==> src/rtl/leaf_interface.sv <==
// rtl/leaf_interface.sv - tree-network leaf: client TX/RX FIFOs plus deflection reinjection
// Optional feature macro: LEAF_DROP_CNT_EN adds a saturating RX drop counter output.

module leaf_fifo #(
    parameter int width = 8,
    parameter int depth = 4
) (
    input  logic             clk,
    input  logic             reset,
    input  logic             push,
    input  logic             pop,
    input  logic [width-1:0] wdata,
    output logic [width-1:0] rdata,
    output logic             full,
    output logic             empty
);
    localparam int aw = $clog2(depth);

    logic [width-1:0] mem [depth];
    logic [aw:0]      wr_ptr;
    logic [aw:0]      rd_ptr;
    logic             do_push;
    logic             do_pop;

    // A push into a full FIFO only lands when the head leaves on the same edge.
    assign do_pop  = pop && !empty;
    assign do_push = push && (!full || do_pop);

    assign empty = (wr_ptr == rd_ptr);
    assign full  = (wr_ptr[aw] != rd_ptr[aw]) && (wr_ptr[aw-1:0] == rd_ptr[aw-1:0]);
    assign rdata = mem[rd_ptr[aw-1:0]];

    always_ff @(posedge clk) begin
        if (reset) begin
            wr_ptr <= '0;
            rd_ptr <= '0;
        end else begin
            if (do_push) wr_ptr <= wr_ptr + 1'b1;
            if (do_pop)  rd_ptr <= rd_ptr + 1'b1;
        end
    end

    always_ff @(posedge clk) begin
        if (!reset && do_push) mem[wr_ptr[aw-1:0]] <= wdata;
    end
endmodule

module leaf_interface #(
    parameter int num_leaves = 2,
    parameter int payload_sz = 1,
    parameter int addr       = 0,
    parameter int fifo_depth = 4,
    parameter int p_sz       = 1 + $clog2(num_leaves) + payload_sz
) (
    input  logic                          clk,
    input  logic                          reset,
    input  logic [p_sz-1:0]               bus_i,
    output logic [p_sz-1:0]               bus_o,
    input  logic                          in_valid,
    output logic                          in_ready,
    input  logic [$clog2(num_leaves)-1:0] in_addr,
    input  logic [payload_sz-1:0]         in_payload,
    output logic                          out_valid,
    input  logic                          out_ready,
`ifdef LEAF_DROP_CNT_EN
    output logic [15:0]                   drop_cnt,
`endif
    output logic [payload_sz-1:0]         out_payload
);
    localparam int aw = $clog2(num_leaves);
    localparam logic [aw-1:0] own_addr = aw'(addr);

    logic            bus_valid;
    logic [aw-1:0]   bus_dest;
    logic            is_local;
    logic            is_deflected;

    logic            tx_push;
    logic            tx_pop;
    logic [p_sz-2:0] tx_head;
    logic            tx_full;
    logic            tx_empty;

    logic            rx_pop;
    logic            rx_full;
    logic            rx_empty;

    logic            reinj_valid;
    logic [p_sz-1:0] reinj_pkt;

    assign bus_valid    = bus_i[p_sz-1];
    assign bus_dest     = bus_i[p_sz-2:payload_sz];
    assign is_local     = bus_valid && (bus_dest == own_addr);
    assign is_deflected = bus_valid && (bus_dest != own_addr);

    assign in_ready  = !tx_full;
    assign tx_push   = in_valid && in_ready;
    // A pending reinjection owns the output slot, so the TX head waits.
    assign tx_pop    = !reinj_valid && !tx_empty;

    assign out_valid = !rx_empty;
    assign rx_pop    = out_valid && out_ready;

    leaf_fifo #(.width(p_sz-1), .depth(fifo_depth)) u_tx_fifo (
        .clk   (clk),
        .reset (reset),
        .push  (tx_push),
        .pop   (tx_pop),
        .wdata ({in_addr, in_payload}),
        .rdata (tx_head),
        .full  (tx_full),
        .empty (tx_empty)
    );

    leaf_fifo #(.width(payload_sz), .depth(fifo_depth)) u_rx_fifo (
        .clk   (clk),
        .reset (reset),
        .push  (is_local),
        .pop   (rx_pop),
        .wdata (bus_i[payload_sz-1:0]),
        .rdata (out_payload),
        .full  (rx_full),
        .empty (rx_empty)
    );

    // The reinject slot is emptied every edge, so it can take a new deflection each cycle.
    always_ff @(posedge clk) begin
        if (reset) begin
            reinj_valid <= 1'b0;
            reinj_pkt   <= '0;
        end else begin
            reinj_valid <= is_deflected;
            reinj_pkt   <= bus_i;
        end
    end

    always_ff @(posedge clk) begin
        if (reset)            bus_o <= '0;
        else if (reinj_valid) bus_o <= reinj_pkt;
        else if (!tx_empty)   bus_o <= {1'b1, tx_head};
        else                  bus_o <= '0;
    end

`ifdef LEAF_DROP_CNT_EN
    logic rx_drop;
    assign rx_drop = is_local && rx_full && !rx_pop;

    always_ff @(posedge clk) begin
        if (reset)                                 drop_cnt <= 16'd0;
        else if (rx_drop && drop_cnt != 16'hFFFF)  drop_cnt <= drop_cnt + 16'd1;
    end
`endif
endmodule

==> config.mk <==
export PLATFORM = asap7
export DESIGN_NAME = leaf_interface
export DESIGN_NICKNAME = d
export VERILOG_FILES = /design/src/rtl/leaf_interface.sv
export SDC_FILE = /design/constraint.sdc
export NUM_CORES = 1
export LEC_CHECK = 0
export BUFFER_PORTS_ARGS = -buffer_cell BUFx3_ASAP7_75t_R
export CAP_MARGIN = 10
export CORE_MARGIN = 1
export CORE_UTILIZATION = 40
export CORNER = WC
export DETAILED_ROUTE_END_ITERATION = 7
export GPL_TIMING_DRIVEN = 0
export PLACE_DENSITY = 0.65
export SLEW_MARGIN = 20
export SYNTH_ARGS = -nofsm -noshare
export SYNTH_HDL_FRONTEND = slang
export SYNTH_SLANG_ARGS = --single-unit
==> constraint.sdc <==
# times in ps, capacitances in fF
create_clock -name clk -period 400 [get_ports clk]
set_input_delay 20 -clock clk [delete_from_list [all_inputs] [get_ports clk]]
set_output_delay 20 -clock clk [all_outputs]
set_load 2 [all_outputs]
==> results of run 1 <==
## power breakdown
| part | total [mW] | switching, mW | internal (mW) |
|---|---|---|---|
| clock | 0.0449 | 0.0260 | 0.0189 |
| sequential | 0.119 | 0.00977 | 0.109 |
| combinational | 0.0872 | 0.0368 | 0.0501 |
| total | 0.251 | 0.0725 | 0.178 |
## worst paths after layout
| kind | startpoint | to | slack, ps | depth (start not counted) |
|---|---|---|---|---|
| worst min-delay path | bus_i[1] | reinj_pkt[1]$_SDFF_PP0_ | 6 | 3 |
| worst max-delay path | u_rx_fifo.rd_ptr[2]$_SDFFE_PP0P_ | u_rx_fifo.wr_ptr[1]$_SDFFE_PP0P_ | 30 | 5 |
| worst max register to register | u_rx_fifo.rd_ptr[2]$_SDFFE_PP0P_ | u_rx_fifo.wr_ptr[1]$_SDFFE_PP0P_ | 30 | 5 |
| worst min register to register | u_tx_fifo.mem[2][1]$_DFFE_PP_ | u_tx_fifo.mem[2][1]$_DFFE_PP_ | 99 | 2 |
## worst max-delay path, stage by stage (launching register included)
cell and delay [ps]:
DFFHQNx1 111, XNOR2x2 69, OR4x1 76, AO21x1 40, OA211x2 55, BUFx6f 27
## repair_timing
| action | 4_1_cts | 5_1_grt |
|---|---|---|
| setup endpoints to repair | 0 | 0 |
| hold endpoints to repair | 12 | 2 |
| hold buffers | 10 | 1 |
## logic make-up (layout without fill, tap and decap cells)
kind of cell,Yosys count,after routing
AOI/OAI and AO/OA,45,45
and+or+nand+nor,65,65
buffers and inverters,42,74
xor gates and xnor gates,13,13
DFF,35,35
## cell usage in the layout, fill, tap and decap left out, drive strengths merged, types with 3 or more instances in the layout
| master | netlist | final |
|---|---|---|
| INV | 29 | 29 |
| DFFHQN | 35 | 35 |
| OA211 | 7 | 7 |
| BUF | 13 | 45 |
| OA21 | 13 | 13 |
| XOR2 | 6 | 6 |
| AO31 | 3 | 3 |
| XNOR2 | 7 | 7 |
| OR3 | 16 | 16 |
| OAI21 | 6 | 6 |
| OR2 | 3 | 3 |
| AND2 | 7 | 7 |
| AND3 | 11 | 11 |
| NOR2 | 8 | 8 |
| NAND2 | 10 | 10 |
| AND4 | 3 | 3 |
| AO21 | 10 | 10 |
| OR4 | 5 | 5 |
## area by class of cell
type	count	area [µm²]
fillers	332	32.5
multi-input cells	123	13.4
flip-flops and latches	35	10.2
repair buffers	24	1.94
well taps	58	1.69
plain buffers	13	1.34
inverters	29	1.27
clock buffers	8	0.671
## layer usage
metal / up-vias / routed length, µm
M7: - / 0
M6: 0 / 0
M5: 0 / 15
M4: 15 / 20
M3: 47 / 190
M2: 900 / 180
M1: 729 / -
==> run metrics, run 1 <==
first drt pass iteration count=2; fraction of layout cells with a size suffix above 1=0.397; fin cells=290; nets=240; number of DRC markers in iteration 0=23; Rel. slew slack=0.704; minimum hold slack=6.40 ps; Hold Vio Cnt, Final=0; Inst Count DP=271; clk buf depth=2; vias in the first global route=1570; clock sink total=35; Placement Cell Area=29.0 µm²; PortBufs=13; diode count=0; Min Clock Period, post-route=370 ps; grt peak-use layer=M2; Post-CTS Resized=0; routed wire length=406 µm; post-synthesis cell count=200; M2 usage=0.116; area leader, netlist=DFFHQNx1; xor/xnor share of the synthesized area=0.0802; fmax=2700 MHz; Die ar.=102 µm²; Adder-Cell Fraction of Synth Area=0; first-pass GRT wire length=668 µm; fin util=0.484; via count=1691; Post-Syn Area=26.2 µm²; Congestion Overflow GR=0; crit path launch type=flop; Worst setup EP type=flop; top-count cell post-synth=DFFHQNx1; Reg clk slew, reported paths=52 ps; max-cap check violation count=0; die width=10.1 µm; fin worst setup slack=29.8 ps; Slew Limit Fails=0; postcts setup bufs=0; synth-to-layout area growth=16.4%; Initial Utilization=0.416; # H-tree levels=2; Worst Clk Skew=8.24 ps; Die Ht=10.1 µm; GRT Util Overall=0.0527; Tcrit/Tclk final=0.925; GRT M4 Usage=0.0203; Compound-Gate Fraction of Synth Area=0.205; RePlAce Congestion=0.495; post-synthesis async set-or-reset flop share=0; number of CTS-inserted buffers=5; sequential fraction of the synthesis area=0.390; Detailed Place HPWL=298 µm; Core Rows=29; CTS tree=done; Hold Crit Class=input pin to flop; number of vias per cell=5.83; crit-path max FO=4; WL per Instance=1.40 µm; Worst-Margin Slew=94.9 ps; cell area after layout=30.5 µm²; count of different cell masters after synthesis=30; clock root buffer=BUFx2; leak pwr=372 nW; pwr dens=8230 nW/µm²; worst slack, placed=31.1 ps; ranking of synthesized cells by area=DFFHQNx1 39%, OR3x1 5.3%, OA21x2 5.1%; Residual DRC=0; syn_area_per_cell=0.131 µm²; combinational family with the most area after synthesis=simple AND/OR/NAND/NOR gates; Skew-Pair Late Insertion Delay=77 ps; TNS Setup=0 ps; Setup-failing EPs final=0; GR Layer Usage M3=0.0988; largest net degree at the start of global routing=11; Core ar.=63.0 µm²; top cells by count, synth=35 x DFFHQNx1, 29 x INVx1, 16 x OR3x1, 13 x OA21x2, 11 x AND3x1; Worst Path Required=486 ps; Yosys reg bits=35; Syn. warnings=1; WS Path Type=flop to flop; post-synth top area share=0.390; Max VDD drop=1.78 mV; RSZ-0062 raised after global routing=false; Design Power=0.251 mW; Simple-Gate Fraction of Synth Area=0.225; crit path DAT=456 ps; outcome=finished, final reports clean; I/O pin total=15; post-route ant nets=0; main flop type after synthesis=DFFHQNx1; Mapped Nets=209
Note: power is estimated with default switching activity, not from simulation.
==> inputs of run 2 (changes only) <==
--- a/config.mk
+++ b/config.mk
@@ -5,13 +5,13 @@
 export SDC_FILE = /design/constraint.sdc
 export NUM_CORES = 1
 export LEC_CHECK = 0
+export ABC_AREA = 1
 export BUFFER_PORTS_ARGS = -buffer_cell BUFx3_ASAP7_75t_R
 export CAP_MARGIN = 10
 export CORE_MARGIN = 1
 export CORE_UTILIZATION = 40
 export CORNER = WC
 export DETAILED_ROUTE_END_ITERATION = 7
-export GPL_TIMING_DRIVEN = 0
 export PLACE_DENSITY = 0.65
 export SLEW_MARGIN = 20
 export SYNTH_ARGS = -nofsm -noshare
==> run 2 against run 1 <==
Net effect: sequential power rose by 4%; sequential share of layout area fell by 2.3 points; setup slack got worse by 0.45 ps; sequential cell count did not move; clock-buffer cell count fell by 2; combinational power rose by 26%; via count rose by 0.95%; area after synthesis rose by 7.6%; first-iteration DRC count rose by 39%; non-clock buffer count did not move; clock skew fell by 0.70 ps; critical path type unchanged; largest cell class unchanged.
==> run metrics, run 2 <==
I/O pin total=15 (unchanged); CTS Hold Bufs=13 (was 10); number of CTS-inserted buffers=5 (unchanged); vias in the first global route=1723 (was 1570); top-count cell post-synth=INVx1 (was DFFHQNx1); Die ar.=108 µm² (was 102 µm²); Psw=0.0997 mW (was 0.0725 mW); Reg clk slew, reported paths=57 ps (was 52 ps); Sw Share=0.351 (was 0.289); RSZ-0062 raised after global routing=false (unchanged); outcome=finished, final reports clean (unchanged); Syn. warnings=1 (unchanged); WL per Instance=1.22 µm (was 1.40 µm); GR Layer Usage M3=0.0957 (was 0.0988); post-route ant nets=0 (unchanged); Placement Cell Area=31.0 µm² (was 29.0 µm²); Min Clock Period, post-route=371 ps (was 370 ps); Worst setup EP type=flop (unchanged); # H-tree levels=2 (unchanged); fraction of layout cells with a size suffix above 1=0.276 (was 0.397); routed wire length=392 µm (was 406 µm); Max VDD drop=1.72 mV (was 1.78 mV); TNS Setup=0 ps (unchanged); Skew-Pair Late Insertion Delay=79 ps (was 77 ps); fin cells=321 (was 290); first-pass GRT wire length=705 µm (was 668 µm); Clock Power Share=0.176 (was 0.179); most frequent cells in the layout=36 x INVx1, 35 x DFFHQNx1, 28 x NAND2x1 (was 35 x DFFHQNx1, 29 x INVx1, 23 x BUFx2); Setup-failing EPs final=0 (unchanged); minimum hold slack=9.60 ps (was 6.40 ps); fin worst setup slack=29.4 ps (was 29.8 ps); CTS tree=done (unchanged); commonest non-fill, non-tap cell in the layout=INVx1 (was DFFHQNx1); Design Power=0.284 mW (was 0.251 mW); GRT Util Overall=0.0490 (was 0.0527); clock root buffer=BUFx2 (unchanged); Tcrit/Tclk final=0.927 (was 0.925); Comb pwr share=0.389 (was 0.347); Slew Limit Fails=0 (unchanged); top cells by count, synth=36 x INVx1, 35 x DFFHQNx1, 28 x NAND2x1, 25 x NOR2x1, 18 x OAI21x1 (was 35 x DFFHQNx1, 29 x INVx1, 16 x OR3x1, 13 x OA21x2, 11 x AND3x1); Worst Path Required=477 ps (was 486 ps); Register Area=10.2 µm² (unchanged); leak pwr=353 nW (was 372 nW); crit-path max FO=8 (was 4); worst slack, placed=39.3 ps (was 31.1 ps); post-synthesis async set-or-reset flop share=0 (unchanged); post-synthesis cell count=225 (was 200); Seq pwr share=0.435 (was 0.474); area leader, netlist=DFFHQNx1 (unchanged); number of DRC markers in iteration 0=32 (was 23); M2 usage=0.108 (was 0.116); pwr dens=8690 nW/µm² (was 8230 nW/µm²); Initial Utilization=0.418 (was 0.416); Detailed Place HPWL=307 µm (was 298 µm); post-synth top area share=0.362 (was 0.390); GRT M4 Usage=0.0160 (was 0.0203); cell area after layout=32.7 µm² (was 30.5 µm²); RePlAce Congestion=0.520 (was 0.495); Yosys reg bits=35 (unchanged); max-cap check violation count=0 (unchanged); Post-Syn Area=28.2 µm² (was 26.2 µm²); fmax=2700 MHz (about the same); Post-CTS Resized=0 (unchanged); Hold Crit Class=input pin to flop (unchanged); internal power=0.184 mW (was 0.178 mW); Mapped Nets=234 (was 209); nets=269 (was 240); worst r2r src=u_rx_fifo.rd_ptr[1]$_SDFFE_PP0P_ (was u_rx_fifo.rd_ptr[2]$_SDFFE_PP0P_); Core ar.=67.4 µm² (was 63.0 µm²); main flop type after synthesis=DFFHQNx1 (unchanged); PortBufs=14 (was 13); crit path DAT=448 ps (was 456 ps); Congestion Overflow GR=0 (unchanged); largest net degree at the start of global routing=20 (was 11); first drt pass iteration count=2 (unchanged); die width=10.4 µm (was 10.1 µm); Die Ht=10.4 µm (was 10.1 µm); Inst Count DP=300 (was 271); count of different cell masters after synthesis=22 (was 30); Residual DRC=0 (unchanged); crit path launch type=flop (unchanged); clock sink total=35 (unchanged); grt peak-use layer=M2 (unchanged); R2R depth=7 (was 5); number of vias per cell=5.32 (was 5.83); Worst-Margin Slew=204 ps (was 94.9 ps); Worst Clk Skew=7.54 ps (was 8.24 ps); ranking of synthesized cells by area=DFFHQNx1 36%, NAND2x1 8.7%, NOR2x1 7.8% (was DFFHQNx1 39%, OR3x1 5.3%, OA21x2 5.1%); Critical Path Source=u_rx_fifo.rd_ptr[1]$_SDFFE_PP0P_ (was u_rx_fifo.rd_ptr[2]$_SDFFE_PP0P_); syn_area_per_cell=0.125 µm² (was 0.131 µm²); clk buf depth=2 (unchanged); via count=1707 (was 1691); Rel. slew slack=0.362 (was 0.704); synth-to-layout area growth=16.1% (was 16.4%); Fillers=359 (was 332); multi-input logic area=15.5 µm² (was 13.4 µm²); Hold Vio Cnt, Final=0 (unchanged); fin util=0.485 (was 0.484); Hold Path Cell Cnt=4 (was 3); Core Rows=30 (was 29); sequential fraction of the synthesis area=0.362 (was 0.390); hold path start=bus_i[2] (was bus_i[1]); WS Path Type=flop to flop (unchanged); postcts setup bufs=0 (unchanged); diode count=0 (unchanged)
## run 2: final timing paths
check	endpoint	slack [ps]
hold reg to reg	bus_o[1]$_SDFF_PP0_	93
setup reg to reg	u_rx_fifo.mem[1]$_DFFE_PP_	29
setup / recovery	u_rx_fifo.mem[1]$_DFFE_PP_	29
hold / removal	reinj_valid$_SDFF_PP0_	10
## run 2: power by group through the flow
stage | sequential [mW] | clock, mW | combinational, mW
after global placement | 0.127 | 0 | 0.109
after floorplan | 0.127 | 0 | 0.0931
final | 0.124 | 0.0501 | 0.110
after global routing | 0.125 | 0.0537 | 0.117
after detailed placement | 0.128 | 0 | 0.110
after CTS | 0.124 | 0.0515 | 0.112
## run 2: cell type report
class	instances	area share
inverter	37	0.0499
sequential	35	0.312
clock inverter	2	0.00535
timing repair buffer	37	0.0892
clock buffer	6	0.0174
tap	60	0.0535
multi-input combinational	144	0.473
## run 2: cell families after synthesis
family | share of synthesized area
simple gates | 0.277
compound gates | 0.196
buf+inv | 0.0890
flops | 0.362
xor+xnor | 0.0756
## run 2: per-layer routing
metal,wire (µm),up-vias
M7,0,-
M6,0,0
M5,17,0
M4,19,16
M3,189,43
M2,165,888
M1,-,760
## run 2: worst max-delay path, stage by stage, from the launching register on
cell and delay (ps):
DFFHQNx1 110, XOR2x2 62, NOR2x1 23, AOI21x1 50, BUFx3 58, NAND2x1 20
OAI21x1 27, OAI21x1 19
==> inputs of run 3 (changes only) <==
--- a/config.mk
+++ b/config.mk
@@ -7,13 +7,16 @@
 export LEC_CHECK = 0
 export ABC_AREA = 1
 export BUFFER_PORTS_ARGS = -buffer_cell BUFx3_ASAP7_75t_R
-export CAP_MARGIN = 10
+export CAP_MARGIN = 40
 export CORE_MARGIN = 1
 export CORE_UTILIZATION = 40
 export CORNER = WC
+export CTS_BUF_LIST = BUFx8_ASAP7_75t_R
 export DETAILED_ROUTE_END_ITERATION = 7
 export PLACE_DENSITY = 0.65
 export SLEW_MARGIN = 20
 export SYNTH_ARGS = -nofsm -noshare
 export SYNTH_HDL_FRONTEND = slang
+export SYNTH_HIERARCHICAL = 1
+export SYNTH_MINIMUM_KEEP_SIZE = 0
 export SYNTH_SLANG_ARGS = --single-unit
==> run 3 against run 2 <==
Net effect: core utilization increased by 1.6 points; highest routed layer unchanged; critical path type unchanged; maximum frequency down 6.7%; largest power group unchanged; clock power rose by 39%; worst hold slack got worse by 0.53 ps; largest cell class unchanged; die area up 3.3%.
==> run metrics, run 3 <==
Residual DRC=0 (unchanged); top cells by count, synth=37 x INVx1, 35 x DFFHQNx1, 26 x NOR2x1, 23 x NAND2x1 (was 36 x INVx1, 35 x DFFHQNx1, 28 x NAND2x1, 25 x NOR2x1, 18 x OAI21x1); GRT Util Overall=0.0488 (was 0.0490); Core ar.=71.4 µm² (was 67.4 µm²); syn_area_per_cell=0.128 µm² (was 0.125 µm²); cell area after layout=35.8 µm² (was 32.7 µm²); Fillers=380 (was 359); number of vias per cell=5.12 (was 5.32); count of different cell masters after synthesis=25 (was 22); Worst setup EP type=flop (unchanged); Syn. warnings=34 (was 1); clk buf depth=2 (unchanged); fin cells=345 (was 321); leak pwr=423 nW (was 353 nW); Mapped Nets=239 (was 234); area leader, netlist=DFFHQNx1 (unchanged); outcome=finished, final reports clean (unchanged); crit-path max FO=6 (was 8); crit path launch type=flop (unchanged); vias in the first global route=1709 (was 1723); Placement Cell Area=33.9 µm² (was 31.0 µm²); Congestion Overflow GR=0 (unchanged); Worst Clk Skew=3.13 ps (was 7.54 ps); WS Path Type=flop to flop (unchanged); Hold Vio Cnt, Final=0 (unchanged); R2R depth=10 (was 7); number of DRC markers in iteration 0=14 (was 32); post-synthesis async set-or-reset flop share=0 (unchanged); PortBufs=14 (unchanged); nets=291 (was 269); Setup-failing EPs final=0 (unchanged); Hold Path Cell Cnt=2 (was 4); Hold Crit Class=input pin to flop (unchanged); Rel. slew slack=0.655 (was 0.362); Initial Utilization=0.411 (was 0.418); Design Power=0.277 mW (was 0.284 mW); Yosys reg bits=35 (unchanged); ranking of synthesized cells by area=DFFHQNx1 35%, NOR2x1 7.8%, NAND3x1 7.7% (was DFFHQNx1 36%, NAND2x1 8.7%, NOR2x1 7.8%); Max VDD drop=2.61 mV (was 1.72 mV); diode count=0 (unchanged); max-cap check violation count=0 (unchanged); most frequent cells in the layout=36 x BUFx2, 35 x DFFHQNx1, 32 x INVx1 (was 36 x INVx1, 35 x DFFHQNx1, 28 x NAND2x1); Worst-Margin Slew=110 ps (was 204 ps); fin util=0.501 (was 0.485); minimum hold slack=9.07 ps (was 9.60 ps); Inst Count DP=328 (was 300); top-count cell post-synth=INVx1 (unchanged); fmax=2520 MHz (was 2700 MHz); I/O pin total=15 (unchanged); Compound-Gate Fraction of Synth Area=0.161 (was 0.196); Post-Syn Area=29.3 µm² (was 28.2 µm²); synth-to-layout area growth=22.1% (was 16.1%); via count=1765 (was 1707); routed wire length=399 µm (was 392 µm); RePlAce Congestion=0.525 (was 0.520); fraction of layout cells with a size suffix above 1=0.367 (was 0.276); pwr dens=7720 nW/µm² (was 8690 nW/µm²); post-route ant nets=0 (unchanged); xor/xnor share of the synthesized area=0.0790 (was 0.0756); die width=10.6 µm (was 10.4 µm); WL per Instance=1.16 µm (was 1.22 µm); post-synth top area share=0.348 (was 0.362); multi-input logic area=16.4 µm² (was 15.5 µm²); clock root buffer=BUFx8 (was BUFx2); largest net degree at the start of global routing=20 (unchanged); first drt pass iteration count=2 (unchanged); Slew Limit Fails=0 (unchanged); Reg clk slew, reported paths=22 ps (was 57 ps); Register Area=10.2 µm² (unchanged); Min Clock Period, post-route=397 ps (was 371 ps); RSZ-0062 raised after global routing=true (was false); Adder-Cell Fraction of Synth Area=0 (unchanged); Die Ht=10.6 µm (was 10.4 µm); CTS tree=done (unchanged); Die ar.=112 µm² (was 108 µm²); combinational family with the most area after synthesis=simple AND/OR/NAND/NOR gates (unchanged); sequential fraction of the synthesis area=0.348 (was 0.362); first-pass GRT wire length=714 µm (was 705 µm); Detailed Place HPWL=330 µm (was 307 µm); clock sink total=35 (unchanged); Core Rows=31 (was 30); # H-tree levels=2 (unchanged); Simple-Gate Fraction of Synth Area=0.313 (was 0.277); Worst Path Required=447 ps (was 477 ps); commonest non-fill, non-tap cell in the layout=BUFx2 (was INVx1); number of CTS-inserted buffers=5 (unchanged); crit path DAT=444 ps (was 448 ps); Tcrit/Tclk final=0.994 (was 0.927); main flop type after synthesis=DFFHQNx1 (unchanged); Skew-Pair Late Insertion Delay=66 ps (was 79 ps); post-synthesis cell count=230 (was 225)
==> run 3: cells by family after synthesis <==
| kind of cell | Yosys count |
|---|---|
| simple gates | 87 |
| buf+inv | 49 |
| compound gates | 45 |
| flops | 35 |
| xor+xnor | 14 |
==> run 3: timing repair <==
action,CTS,global route
cloned,0,0
hold buffers,6,0
pin swaps,1,7
setup buffers,1,2
resized for setup,1,2
endpoints found under the setup margin,10,19
hold endpoints to repair,11,0
==> run 3: stage by stage <==
| step | worst slack [ps] | setup TNS [ps] |
|---|---|---|
| floorplan | -45.0 | -473 |
| global placement | -3.33 | -6.37 |
| global route | -21.1 | -212 |
| CTS | -1.78 | -7.81 |
| detailed placement | -10.2 | -65.6 |
| finish | 2.56 | 0 |
==> run 3: final timing paths <==
check,startpoint,endpoint,slack (ps)
max,u_tx_fifo/wr_ptr[2]$_SDFFE_PP0P_,u_tx_fifo/mem[2][1]$_DFFE_PP_,3
min,reset,bus_o[1]$_SDFF_PP0_,9
max reg2reg,u_tx_fifo/wr_ptr[2]$_SDFFE_PP0P_,u_tx_fifo/mem[2][1]$_DFFE_PP_,3
min reg2reg,u_rx_fifo/mem[2]$_DFFE_PP_,u_rx_fifo/mem[2]$_DFFE_PP_,81
==> run 3: power breakdown <==
group | internal (mW) | leakage (nW) | switching, mW
combinational | 0.0427 | 306 | 0.0507
clock | 0.0410 | 21.6 | 0.0283
sequential | 0.105 | 96.4 | 0.00816
total | 0.189 | 423 | 0.0872
==> run 3: critical path: stages, from the launching register on <==
cell and delay (ps):
DFFHQNx1 84, XOR2x2 64, INVx1 21, NOR2x2 21
INVx2 13, AND2x2 34, INVx1 18, AOI21x1 30
NAND2x2 48, OAI21x1 24, NAND2x1 18
==> run 3: area by class of cell <==
class,count,share of cell area
clock inverters,2,0.00366
well taps,62,0.0505
flip-flops and latches,35,0.285
multi-input cells,146,0.458
clock buffers,6,0.0293
repair buffers,54,0.119
inverters,40,0.0542
==> run 3: per-layer routing <==
metal,wire length (µm),global-route usage,vias to the layer above
M1,-,-,803
M2,186,0.116,907
M3,179,0.0894,43
M4,22,0.0175,12
M5,11,0.0156,0
M6,0,0,0
M7,0,0,-
